<file path="config.mk">
export PLATFORM = asap7
export DESIGN_NAME = fuzz_response_capture
export DESIGN_NICKNAME = d
export VERILOG_FILES = /design/src/rtl/fuzz_capture_pkg.sv /design/src/rtl/fuzz_misr.sv /design/src/rtl/fuzz_response_capture.sv
export SDC_FILE = /design/constraint.sdc
export NUM_CORES = 1
export LEC_CHECK = 0
export BUFFER_PORTS_ARGS = -buffer_cell BUFx4_ASAP7_75t_R
export CAP_MARGIN = 20
export CORE_MARGIN = 1
export CORE_UTILIZATION = 63
export CORNER = TC
export CTS_BUF_LIST = BUFx4_ASAP7_75t_R
export CTS_CLUSTER_SIZE = 12
export DETAILED_ROUTE_END_ITERATION = 10
export PLACE_DENSITY_LB_ADDON = 0.3
export SLEW_MARGIN = 40
export SYNTH_ARGS = -nofsm -noshare
export SYNTH_HDL_FRONTEND = slang
export SYNTH_SLANG_ARGS = --single-unit
</file>
<file path="constraint.sdc">
# times in ps, capacitances in fF
create_clock -name clk -period 1090 [get_ports clk]
set_input_delay 54.5 -clock clk [delete_from_list [all_inputs] [get_ports clk]]
set_output_delay 54.5 -clock clk [all_outputs]
set_load 0.5 [all_outputs]
</file>
<file path="src/rtl/fuzz_capture_pkg.sv">
// Shared types and MISR arithmetic for the fuzz response capture stage.
package fuzz_capture_pkg;

   typedef enum logic [1:0] {
      ST_IDLE = 2'd0,
      ST_RUN  = 2'd1,
      ST_DONE = 2'd2
   } state_t;

   // The MISR arithmetic is defined for a 32-bit register.
   localparam int          MISR_W    = 32;
   localparam logic [31:0] MISR_POLY = 32'h04C1_1DB7;
   localparam logic [31:0] MISR_SEED = 32'hFFFF_FFFF;

   // One MISR step: Galois shift with feedback on the outgoing MSB, then
   // fold in the (already zero-extended) sample.
   function automatic logic [MISR_W-1:0] misr_step(input logic [MISR_W-1:0] sig,
                                                   input logic [MISR_W-1:0] data);
      logic [MISR_W-1:0] w_shift;
      w_shift   = {sig[MISR_W-2:0], 1'b0} ^ (sig[MISR_W-1] ? MISR_POLY : '0);
      misr_step = w_shift ^ data;
   endfunction

endpackage

</file>
<file path="src/rtl/fuzz_misr.sv">
// Signature register for the capture stage: reseeds on i_load_seed and
// compacts one sample per i_step. i_load_seed has priority over i_step.
module fuzz_misr
   import fuzz_capture_pkg::*;
#(
   parameter int SIG_W = 32,
   parameter int OUT_W = 8
) (
   input  logic             clk,
   input  logic             rst,
   input  logic             i_load_seed,
   input  logic             i_step,
   input  logic [OUT_W-1:0] i_data,
   output logic [SIG_W-1:0] o_sig
);

   logic [SIG_W-1:0] r_sig;
   logic [SIG_W-1:0] w_data_ext;

   assign w_data_ext = SIG_W'(i_data);

   // Signature register: seed on reset or run start, otherwise step on accept.
   always_ff @(posedge clk or posedge rst) begin
      if (rst) begin
         r_sig <= MISR_SEED;
      end else if (i_load_seed) begin
         r_sig <= MISR_SEED;
      end else if (i_step) begin
         r_sig <= misr_step(r_sig, w_data_ext);
      end
   end

   assign o_sig = r_sig;

endmodule

</file>
<file path="src/rtl/fuzz_response_capture.sv">
// Capture stage for the fuzz wrapper: compacts a run of response samples into
// a MISR signature, counts accepts and aborts when the input stalls.
// Optional per-bit toggle coverage is built when FUZZ_CAPTURE_COVERAGE_EN is
// defined; otherwise toggle_mask is tied to zero.
//
//   state   | meaning
//   --------+------------------------------------------------------------
//   ST_IDLE | after reset, waiting for start
//   ST_RUN  | accepting samples, idle timer running
//   ST_DONE | run finished (count reached or stall); results held
module fuzz_response_capture
   import fuzz_capture_pkg::*;
#(
   parameter int OUT_W   = 8,
   parameter int SIG_W   = 32,
   parameter int CNT_W   = 16,
   parameter int TIMEOUT = 255
) (
   input  logic             clk,
   input  logic             rst,
   input  logic             start,
   input  logic [CNT_W-1:0] num_vectors,
   input  logic             in_valid,
   input  logic [OUT_W-1:0] in_data,
   output logic             in_ready,
   output logic             busy,
   output logic             done,
   output logic             timeout,
   output logic [SIG_W-1:0] signature,
   output logic [CNT_W-1:0] vec_count,
   output logic [OUT_W-1:0] toggle_mask
);

   localparam int IDLE_W = $clog2(TIMEOUT + 1);

   state_t            r_state;
   state_t            w_state_nxt;
   logic [CNT_W-1:0]  r_num_vec;
   logic [CNT_W-1:0]  r_vec_cnt;
   logic [CNT_W-1:0]  w_cnt_nxt;
   logic [IDLE_W-1:0] r_idle_left;
   logic              r_busy;
   logic              r_done;
   logic              r_timeout;
   logic              w_in_ready;
   logic              w_accept;
   logic              w_last;
   logic              w_stall_tc;
   logic              w_load_seed;
   logic              w_step;
   logic              w_set_timeout;

   assign w_in_ready = (r_state == ST_RUN);
   assign w_accept   = in_valid & w_in_ready;
   assign w_cnt_nxt  = (&r_vec_cnt) ? r_vec_cnt : r_vec_cnt + 1'b1;
   assign w_last     = w_accept && (w_cnt_nxt == r_num_vec);
   // Terminal count: this idle cycle is the TIMEOUT-th in a row.
   assign w_stall_tc = w_in_ready && !w_accept && (r_idle_left == IDLE_W'(1));

   // State register.
   always_ff @(posedge clk or posedge rst) begin
      if (rst) begin
         r_state <= ST_IDLE;
      end else begin
         r_state <= w_state_nxt;
      end
   end

   // Next-state and control decode; a final accept beats a coincident stall.
   always_comb begin
      w_state_nxt   = r_state;
      w_load_seed   = 1'b0;
      w_step        = 1'b0;
      w_set_timeout = 1'b0;
      case (r_state)
         ST_IDLE, ST_DONE: begin
            if (start) begin
               w_load_seed = 1'b1;
               w_state_nxt = (num_vectors == '0) ? ST_DONE : ST_RUN;
            end
         end
         ST_RUN: begin
            if (w_accept) begin
               w_step = 1'b1;
               if (w_last) begin
                  w_state_nxt = ST_DONE;
               end
            end else if (w_stall_tc) begin
               w_state_nxt   = ST_DONE;
               w_set_timeout = 1'b1;
            end
         end
         default: begin
            w_state_nxt = ST_IDLE;
         end
      endcase
   end

   // Run length, sample counter and idle down-counter.
   always_ff @(posedge clk or posedge rst) begin
      if (rst) begin
         r_num_vec   <= '0;
         r_vec_cnt   <= '0;
         r_idle_left <= IDLE_W'(TIMEOUT);
      end else if (w_load_seed) begin
         r_num_vec   <= num_vectors;
         r_vec_cnt   <= '0;
         r_idle_left <= IDLE_W'(TIMEOUT);
      end else if (w_step) begin
         r_vec_cnt   <= w_cnt_nxt;
         r_idle_left <= IDLE_W'(TIMEOUT);
      end else if (w_in_ready && (r_idle_left != '0)) begin
         r_idle_left <= r_idle_left - 1'b1;
      end
   end

   // Registered status flags, loaded from the next state so they track it.
   always_ff @(posedge clk or posedge rst) begin
      if (rst) begin
         r_busy    <= 1'b0;
         r_done    <= 1'b0;
         r_timeout <= 1'b0;
      end else begin
         r_busy <= (w_state_nxt == ST_RUN);
         r_done <= (w_state_nxt == ST_DONE);
         if (w_load_seed) begin
            r_timeout <= 1'b0;
         end else if (w_set_timeout) begin
            r_timeout <= 1'b1;
         end
      end
   end

   fuzz_misr #(
      .SIG_W (SIG_W),
      .OUT_W (OUT_W)
   ) u_misr (
      .clk         (clk),
      .rst         (rst),
      .i_load_seed (w_load_seed),
      .i_step      (w_step),
      .i_data      (in_data),
      .o_sig       (signature)
   );

`ifdef FUZZ_CAPTURE_COVERAGE_EN
   logic [OUT_W-1:0] r_prev;
   logic [OUT_W-1:0] r_toggle;

   // Toggle coverage: the first accept of a run (count still zero) only
   // primes the previous-sample register.
   always_ff @(posedge clk or posedge rst) begin
      if (rst) begin
         r_prev   <= '0;
         r_toggle <= '0;
      end else if (w_load_seed) begin
         r_toggle <= '0;
      end else if (w_step) begin
         r_prev <= in_data;
         if (r_vec_cnt != '0) begin
            r_toggle <= r_toggle | (in_data ^ r_prev);
         end
      end
   end

   assign toggle_mask = r_toggle;
`else
   assign toggle_mask = '0;
`endif

   assign in_ready  = w_in_ready;
   assign busy      = r_busy;
   assign done      = r_done;
   assign timeout   = r_timeout;
   assign vec_count = r_vec_cnt;

endmodule

</file>
==> results of run 1 <==
metrics by stage:
step	hold WS, ps	setup slack (ps)	utilization (%)
2_1_floorplan	56.39	681.4	-
3_3_place_gp	58.33	648.1	76.05
3_5_place_dp	58.79	639.9	76.06
4_1_cts	17.62	635.8	77.49
5_1_grt	14.96	622.7	77.49
6_report	18.10	631.2	77.49
sequential cells by signal (all words and copies together), names as in the netlist:
signal	cells
r_state	1
timeout	1
r_idle_left	8
u_misr.o_sig	32
vec_count	16
r_num_vec	16
done	1
critical path: stages (launching register included):
cell	delay, ps
DFFASRHQNx1	86
OR4x1	82
OR3x1	71
XNOR2x1	37
OR4x1	40
OA211x2	38
OR4x1	37
OA21x2	27
AO32x1	32
power groups by stage:
stage | registers, W | logic [W] | clock network [W]
global route | 0.000151 | 0.000196 | 0.0000509
CTS | 0.000149 | 0.000188 | 0.0000482
global placement | 0.000150 | 0.000185 | 0
detailed placement | 0.000151 | 0.000187 | 0
finish | 0.000149 | 0.000188 | 0.0000480
floorplan | 0.000143 | 0.000148 | 0
worst max path at each step:
stage | to | slack [ps]
after floorplan | r_idle_left[0] | 681
after global placement | r_state[0] | 648
after detailed placement | r_state[0] | 640
after CTS | r_state[0] | 636
after global routing | r_state[0] | 623
final | r_state[0] | 631
layout make-up:
type | instances | share of cell area (%)
Inverter | 58 | 3.248
Timing Repair Buffer | 83 | 10.67
Clock inverter | 7 | 0.6828
Tap cell | 74 | 2.731
Sequential cell | 75 | 35.98
Clock buffer | 9 | 1.163
Multi-Input combinational cell | 302 | 40.93
Tie cell | 83 | 4.595
per-layer routing:
layer / track usage, % / vias to the layer above / share of wire [%]
M1: - / 1726 / -
M2: 24.23 / 2595 / 33
M3: 22.29 / 373 / 52
M4: 3.368 / 64 / 12
M5: 3.593 / 0 / 4.0
M6: 0 / 0 / 0
M7: 0 / - / 0
cells by family after synthesis:
group | Yosys count | share of synthesized area (%)
simple gates | 150 | 20.81
flops | 75 | 43.04
xor+xnor | 46 | 11.26
other cells | 2 | 0.1324
buf+inv | 93 | 7.879
compound gates | 106 | 16.88
placed cells by master, fill, tap and decap left out, types with 23 or more instances in the layout:
| cell | n |
|---|---|
| DFFASRHQNx1 | 75 |
| AND3x1 | 23 |
| AND2x2 | 26 |
| AO21x1 | 36 |
| TIEHIx1 | 75 |
| INVx1 | 57 |
| BUFx4 | 89 |
| OA21x2 | 30 |
| XNOR2x2 | 32 |
| NAND2x1 | 43 |
==> flow_metrics.py, run 1 <==
metrics = {
    "outcome": {
        "run_status": "finished, final reports clean",
    },
    "critical_path": {
        "timing.rr.start": "vec_count[3]",
        "critical_path_class": "register to register",
        "r2r_setup_slack_ps": 631,
        "cp_max_fo": 11,
        "startpoint_type": "register",
        "crit_path_end_kind": "register",
        "crit_arrival_ps": 518,
        "worst_r2r_endpoint": "r_state[0]",
        "cp-startpoint": "vec_count[3]",
        "required_ps": 1149,
        "reg2reg_depth": 8,
    },
    "grt": {
        "grt_max_degree": 74,
        "grt_pass1_wl_um": 2110,
        "grt_pass1_vias": 4442,
        "grt_remaining_overflow": 0,
        "track_usage_pct": 10.90,
    },
    "logic_synthesis": {
        "yosysTopAreaCell": "DFFASRHQNx1",
        "ys_warn_count": 1,
        "synth_top_area_share_pct": 43.04,
        "yosysMostFrequentCell": "DFFASRHQNx1",
        "post_synth.cell_area_avg_um2": 0.1400,
        "ys_ff_latch": 75,
        "yosys-top-cells-count": "DFFASRHQNx1 (75), INVx1 (58), NAND2x1 (43), AO21x1 (36), XNOR2x2 (32)",
        "async_flop_share_pct": 100.0,
        "postSynthCellCount": 472,
        "netlist_area_um2": 66.06,
        "synth_flop_cell": "DFFASRHQNx1",
        "synth_seq_area_share_pct": 43.04,
        "synth.area.top_cells": "DFFASRHQNx1 (43%), XNOR2x2 (7.8%), NAND2x1 (5.7%)",
        "synth.distinct_cells": 32,
    },
    "finish": {
        "fill_cells": 514,
        "multi_input_area_um2": 32.34,
        "area_growth_pct": 19.60,
        "regArea_um2": 28.43,
        "n_antenna_cell": 0,
        "stdcell_count": 691,
        "final_cell_area_um2": 79.01,
        "layout-drive-gt1-share_pct": 36.30,
        "nets": 640,
    },
    "floorplan": {
        "core_region_area_um2": 102.0,
        "ios": 88,
        "fp.dieW_um": 12.24,
        "die_area_um2": 149.8,
        "fp.dieH_um": 12.24,
        "start_util_pct": 64.79,
        "rows": 37,
    },
    "clock_tree": {
        "cts.clk_slew.worst_paths_ps": 26,
        "clkLatencyLatePin_ps": 64,
        "clockBufferDepth": 2,
        "cts_tree": "built",
        "cts_root_buf": "BUFx4",
        "cts_resized": 0,
        "cts_max_level": 3,
        "numCtsBuffers": 9,
        "cts.sinks": 75,
        "cts_setup_buffers": 0,
        "cts_hold_buf": 0,
    },
    "detailed_routing": {
        "vias": 4758,
        "dr_wl_m4_um": 153,
        "drc": 0,
        "dr_wl_m3_um": 680,
        "viasPerCell": 6.886,
        "drtIter0Drc": 163,
        "wl_m2_um": 428,
        "wl_um": 1316,
        "wire_per_inst_um": 1.904,
        "ant_nets": 0,
        "dr.pass1.iters": 4,
    },
    "power_and_ir_drop": {
        "p_clk_share_pct": 12.5,
        "swShare_pct": 35.91,
        "ir_drop_uv": 1977,
        "pwr_density_cell_nw_per_um2": 4873,
        "power_switching_w": 0.0001383,
        "seq_power_share_pct": 38.7,
        "p_leak_nw": 62.37,
        "pwr-share-comb_pct": 48.8,
        "power_w": 0.0003850,
        "internal-power_w": 0.0002467,
    },
    "timing": {
        "max_freq_mhz": 2180,
        "drv_slew": 0,
        "setup_viol": 0,
        "tightest_slew_ps": 218.4,
        "period_needed_ps": 458.8,
        "period_share_pct": 42.09,
        "grt_setup_unrepaired": "no",
        "hold_viol_final": 0,
        "relSlewSlack_pct": 31.75,
        "finalClockSkew_ps": 4.474,
        "setup_tns_ps": 0,
    },
    "placed_design": {
        "post_dp_cell_area_um2": 77.55,
        "port_buffers": 79,
        "place_inst": 675,
        "dp_hpwl_um": 951.3,
        "place_congestion": 0.5920,
    },
    "min_path": {
        "hold_end": "r_num_vec[1]",
        "min_path_cells": 2,
        "hp-start": "num_vectors[1]",
        "holdCritPathClass": "input pin to register",
    },
    "run": {
        "max-cap-violations": 0,
    },
}
Note: power is estimated with default switching activity, not from simulation.
==> run 2, diff against run 1 <==
- CORE_UTILIZATION: 63 -> 59
- clock period: 1090 -> 470 ps (I/O delays scaled with it)
==> flow_metrics.py, run 2 (same netlist as run 1, synthesis figures left out) <==
metrics = {
    "outcome": {
        "run_status": "finished, final reports clean",
    },
    "clock_tree": {
        "numCtsBuffers": 9,
        "cts_root_buf": "BUFx4",
        "clockBufferDepth": 2,
        "cts_resized": 0,
        "cts.clk_slew.worst_paths_ps": 24,
        "clkLatencyLatePin_ps": 64,
        "cts_setup_buffers": 0,
        "cts.sinks": 75,
        "cts_hold_buf": 15,
        "cts_max_level": 3,
        "cts_tree": "built",
    },
    "run": {
        "max-cap-violations": 0,
    },
    "timing": {
        "max_freq_mhz": 2300,
        "tightest_slew_ps": 186.5,
        "setup_tns_ps": 0,
        "period_needed_ps": 434.9,
        "period_share_pct": 92.52,
        "finalClockSkew_ps": 4.018,
        "relSlewSlack_pct": 41.73,
        "hold_ws_ps": 3.862,
        "drv_slew": 0,
        "setup_viol": 0,
        "grt_setup_unrepaired": "no",
        "hold_viol_final": 0,
    },
    "finish": {
        "n_antenna_cell": 0,
        "final_cell_area_um2": 81.66,
        "largest_reg_flops": 32,
        "area_growth_pct": 23.62,
        "fill_cells": 531,
        "layout_common_cells": "BUFx4 (88), DFFASRHQNx1 (75), TIEHIx1 (75), INVx1 (57), NAND2x1 (43)",
        "layout_commonest_cell": "BUFx4",
        "stdcell_count": 720,
        "nets": 667,
        "layout-drive-gt1-share_pct": 38.98,
    },
    "critical_path": {
        "critical_path_class": "register to register",
        "crit_arrival_ps": 492,
        "cp_max_fo": 7,
        "required_ps": 527,
        "max_stage_delay_ps": 82,
        "cp_slowest_cell": "DFFASRHQNx1",
        "cpMostUsedCell": "OR4x1",
        "crit_path_cell_trace": "OR4x1 > OR3x1 > XNOR2x1 > OR4x1 > OA211x2 > OR4x1 > OA21x2 > AO32x1",
        "startpoint_type": "register",
        "crit_path_end_kind": "register",
    },
    "detailed_routing": {
        "dr.pass1.iters": 4,
        "wire_per_inst_um": 1.900,
        "ant_nets": 0,
        "wl_um": 1368,
        "drc": 0,
        "vias": 4841,
        "viasPerCell": 6.724,
        "drtIter0Drc": 115,
    },
    "power_and_ir_drop": {
        "pwr_density_cell_nw_per_um2": 10990,
        "internal-power_w": 0.0005766,
        "power_w": 0.0008976,
        "ir_drop_uv": 4785,
        "swShare_pct": 35.76,
        "p_leak_nw": 65.86,
        "p_clk_share_pct": 12.3,
        "seq_power_share_pct": 38.6,
        "pwr-share-comb_pct": 49.0,
        "power_switching_w": 0.0003210,
    },
    "floorplan": {
        "fp.dieH_um": 12.58,
        "rows": 38,
        "start_util_pct": 61.15,
        "ios": 88,
        "die_area_um2": 158.3,
        "core_region_area_um2": 108.0,
        "fp.dieW_um": 12.58,
    },
    "grt": {
        "grt_remaining_overflow": 0,
        "grt_pass1_vias": 4534,
        "grt_pass1_wl_um": 2210,
        "grt_max_degree": 68,
        "track_usage_pct": 10.53,
    },
    "min_path": {
        "holdCritPathClass": "input pin to register",
    },
    "placed_design": {
        "dp_hpwl_um": 974.7,
        "place_inst": 682,
        "post_dp_cell_area_um2": 78.11,
        "place_congestion": 0.6161,
        "port_buffers": 79,
    },
}
[run 2: power by group through the flow]
stage          sequential [W]  combinational, W  clock [W]
2_1_floorplan        0.000331          0.000343          0
3_3_place_gp         0.000350          0.000429          0
3_5_place_dp         0.000352          0.000434          0
4_1_cts              0.000346          0.000438   0.000111
5_1_grt              0.000353          0.000461   0.000117
6_report             0.000347          0.000440   0.000111
[run 2: layer usage]
layer  vias to the layer above  GRT usage [%]  routed length, um
M4                          80          3.033                126
M2                        2617          22.41                464
M5                           0          3.893                 64
M3                         364          22.19                713
M1                        1780              -                  -
M7                           -              0                  0
M6                           0              0                  0
[run 2: path summary, 6_finish.rpt]
| path | from | to | slack (ps) | cells past startpoint |
|---|---|---|---|---|
| worst max-delay path | vec_count[4] | r_state[0] | 35 | 8 |
| min in group asynchronous | rst | u_misr.o_sig[23] | 16 | 5 |
| worst min-delay path | num_vectors[2] | r_num_vec[2] | 4 | 3 |
| worst min register to register | timeout | timeout | 61 | 1 |
| max in group asynchronous | rst | u_misr.o_sig[13] | 323 | 7 |
| worst max register to register | vec_count[4] | r_state[0] | 35 | 8 |
[run 2: through the flow]
step | worst slack [ps] | util [%]
detailed placement | 43.65 | 72.29
floorplan | 64.36 | -
global route | 24.11 | 75.59
global placement | 50.91 | 72.28
CTS | 37.84 | 74.66
finish | 35.14 | 75.59
[run 2: cell type report]
type                       instances  area (um^2)  share of cell area, %
clock buffer                       9       0.9185                  1.125
clock inverter                     7       0.5395                 0.6606
inverter                          58        2.581                  3.160
multi-input combinational        302        32.34                  39.60
sequential                        75        28.43                  34.82
tap                               76        2.216                  2.714
tie                               83        3.630                  4.446
timing repair buffer             110        11.01                  13.48
[run 2: critical path: cells and delay by family (launching register included)]
family	cells	cell delay, ps
flip-flops	1	82
AO/OA/AOI/OAI	3	99
XOR/XNOR	1	36
AND/OR/NAND/NOR	4	210
==> run 3, diff against run 2 <==
- CORE_MARGIN: 1 -> 0.5
==> flow_metrics.py, run 3 (same netlist as run 1, synthesis figures left out) <==
metrics = {
    "timing": {
        "grt_setup_unrepaired": "no",
        "setup_slack_ps": 36.67,
        "relSlewSlack_pct": 44.06,
        "finalClockSkew_ps": 4.892,
        "hold_viol_final": 0,
        "period_share_pct": 92.20,
        "drv_slew": 0,
        "period_needed_ps": 433.3,
        "setup_viol": 0,
        "tightest_slew_ps": 179.0,
        "setup_tns_ps": 0,
        "max_freq_mhz": 2308,
    },
    "grt": {
        "m4_usage_pct": 3.395,
        "grt_use_m2_pct": 26.74,
        "track_usage_pct": 12.17,
        "grt_max_degree": 67,
        "grt_pass1_wl_um": 2106,
        "grt_pass1_vias": 4529,
        "use_m3_pct": 25.61,
        "grt_remaining_overflow": 0,
        "busiest_layer": "M2",
    },
    "floorplan": {
        "fp.dieH_um": 11.58,
        "core_region_area_um2": 110.9,
        "fp.dieW_um": 11.58,
        "rows": 39,
        "die_area_um2": 134.1,
        "start_util_pct": 59.58,
        "ios": 88,
    },
    "detailed_routing": {
        "dr.pass1.iters": 4,
        "viasPerCell": 6.647,
        "wl_um": 1293,
        "wl_m2_um": 432,
        "wire_per_inst_um": 1.791,
        "drtIter0Drc": 71,
        "vias": 4799,
        "drc": 0,
        "dr_wl_m4_um": 125,
        "dr_wl_m3_um": 689,
        "ant_nets": 0,
    },
    "clock_tree": {
        "cts_hold_buf": 17,
        "cts.sinks": 75,
        "cts_resized": 0,
        "clockBufferDepth": 2,
        "clkLatencyLatePin_ps": 65,
        "numCtsBuffers": 9,
        "cts_root_buf": "BUFx4",
        "cts_setup_buffers": 0,
        "cts.clk_slew.worst_paths_ps": 25,
        "cts_tree": "built",
        "cts_max_level": 3,
    },
    "power_and_ir_drop": {
        "power_switching_w": 0.0003170,
        "p_clk_share_pct": 11.9,
        "swShare_pct": 35.56,
        "p_leak_nw": 65.01,
        "pwr-share-comb_pct": 49.2,
        "pwr_density_cell_nw_per_um2": 10980,
        "seq_power_share_pct": 38.9,
        "internal-power_w": 0.0005746,
        "ir_drop_uv": 4961,
    },
    "placed_design": {
        "dp_hpwl_um": 914.1,
        "place_inst": 684,
        "place_congestion": 0.5973,
        "port_buffers": 79,
        "dpl_worst_slack_ps": 43.17,
    },
    "finish": {
        "layout-drive-gt1-share_pct": 38.98,
        "post-route-util_pct": 73.27,
        "fill_cells": 569,
        "n_antenna_cell": 0,
        "layout_common_cells": "BUFx4 (88), DFFASRHQNx1 (75), TIEHIx1 (75), INVx1 (57), NAND2x1 (43)",
        "nets": 668,
        "area_growth_pct": 22.98,
        "layout_commonest_cell": "BUFx4",
        "stdcell_count": 722,
        "largest_reg_flops": 32,
    },
    "critical_path": {
        "critical_path_class": "register to register",
        "cp-startpoint": "vec_count[4]",
        "required_ps": 530,
        "crit_path_cell_trace": "OR4x1 > OR3x1 > XNOR2x1 > OR4x1 > OA211x2 > OR4x1 > OA21x2 > AO32x1",
        "cp_max_fo": 7,
        "startpoint_type": "register",
        "cp_slowest_cell": "DFFASRHQNx1",
        "cp.buffers_inverters": 0,
        "cpMostUsedCell": "OR4x1",
        "cp_top_family": "simple AND/OR/NAND/NOR gates",
        "max_stage_delay_ps": 81,
        "timing.rr.start": "vec_count[4]",
        "crit_arrival_ps": 493,
        "crit_path_end_kind": "register",
        "r2r_setup_slack_ps": 37,
    },
    "outcome": {
        "run_status": "finished, final reports clean",
    },
    "min_path": {
        "holdCritPathClass": "input pin to register",
        "hp-start": "num_vectors[3]",
    },
    "run": {
        "max-cap-violations": 0,
    },
}
## run 3: cell types whose count changed in the layout (fill, tap and decap cells not counted)
cell	previous run	this run
BUFx2	20	23
BUFx16f	2	0
BUFx3	8	7
BUFx6f	1	2
INVx6	1	0
## run 3: worst min-delay path: stages
cell	delay, ps
BUFx4	22
OR2x2	23
OA21x2	16
## run 3: metrics by stage
step | hold slack [ps] | power [W] | cell area [um^2]
final | 3.637 | 0.0008917 | 81.24
after detailed placement | 59.14 | 0.0007838 | 78.22
after floorplan | 31.29 | 0.0006739 | 69.60
after global placement | 58.70 | 0.0007788 | 78.21
after global routing | 0.1594 | 0.0009214 | 81.24
after CTS | 0.6718 | 0.0008899 | 80.80
## run 3: metal layers
layer	vias up	part of all wire, %
M1	1783	-
M7	-	0
M5	0	3.6
M4	74	9.7
M2	2597	33
M6	0	0
M3	345	53
## run 3: final cells by class
| class | instances | area, um^2 | area share, % |
|---|---|---|---|
| inverters | 58 | 2.581 | 3.177 |
| clock inverters | 6 | 0.4228 | 0.5205 |
| flip-flops and latches | 75 | 28.43 | 35.00 |
| clock buffers | 9 | 0.9185 | 1.131 |
| repair buffers | 111 | 10.64 | 13.10 |
| multi-input cells | 302 | 32.34 | 39.81 |
| tie cells | 83 | 3.630 | 4.469 |
| well taps | 78 | 2.274 | 2.800 |
## run 3: power groups by stage
| stage | Clock, W | Combinational [W] | Sequential (W) |
|---|---|---|---|
| 2_1_floorplan | 0 | 0.000343 | 0.000331 |
| 3_3_place_gp | 0 | 0.000429 | 0.000350 |
| 3_5_place_dp | 0 | 0.000433 | 0.000350 |
| 4_1_cts | 0.000107 | 0.000437 | 0.000346 |
| 5_1_grt | 0.000113 | 0.000457 | 0.000352 |
| 6_report | 0.000106 | 0.000439 | 0.000347 |
## run 3: worst paths after layout
| kind | to | depth (start not counted) |
|---|---|---|
| setup reg to reg | r_state[0] | 8 |
| max in group asynchronous | vec_count[5] | 4 |
| min in group asynchronous | r_num_vec[10] | 3 |
| setup / recovery | r_state[0] | 8 |
| hold reg to reg | timeout | 1 |
| hold / removal | r_num_vec[3] | 3 |
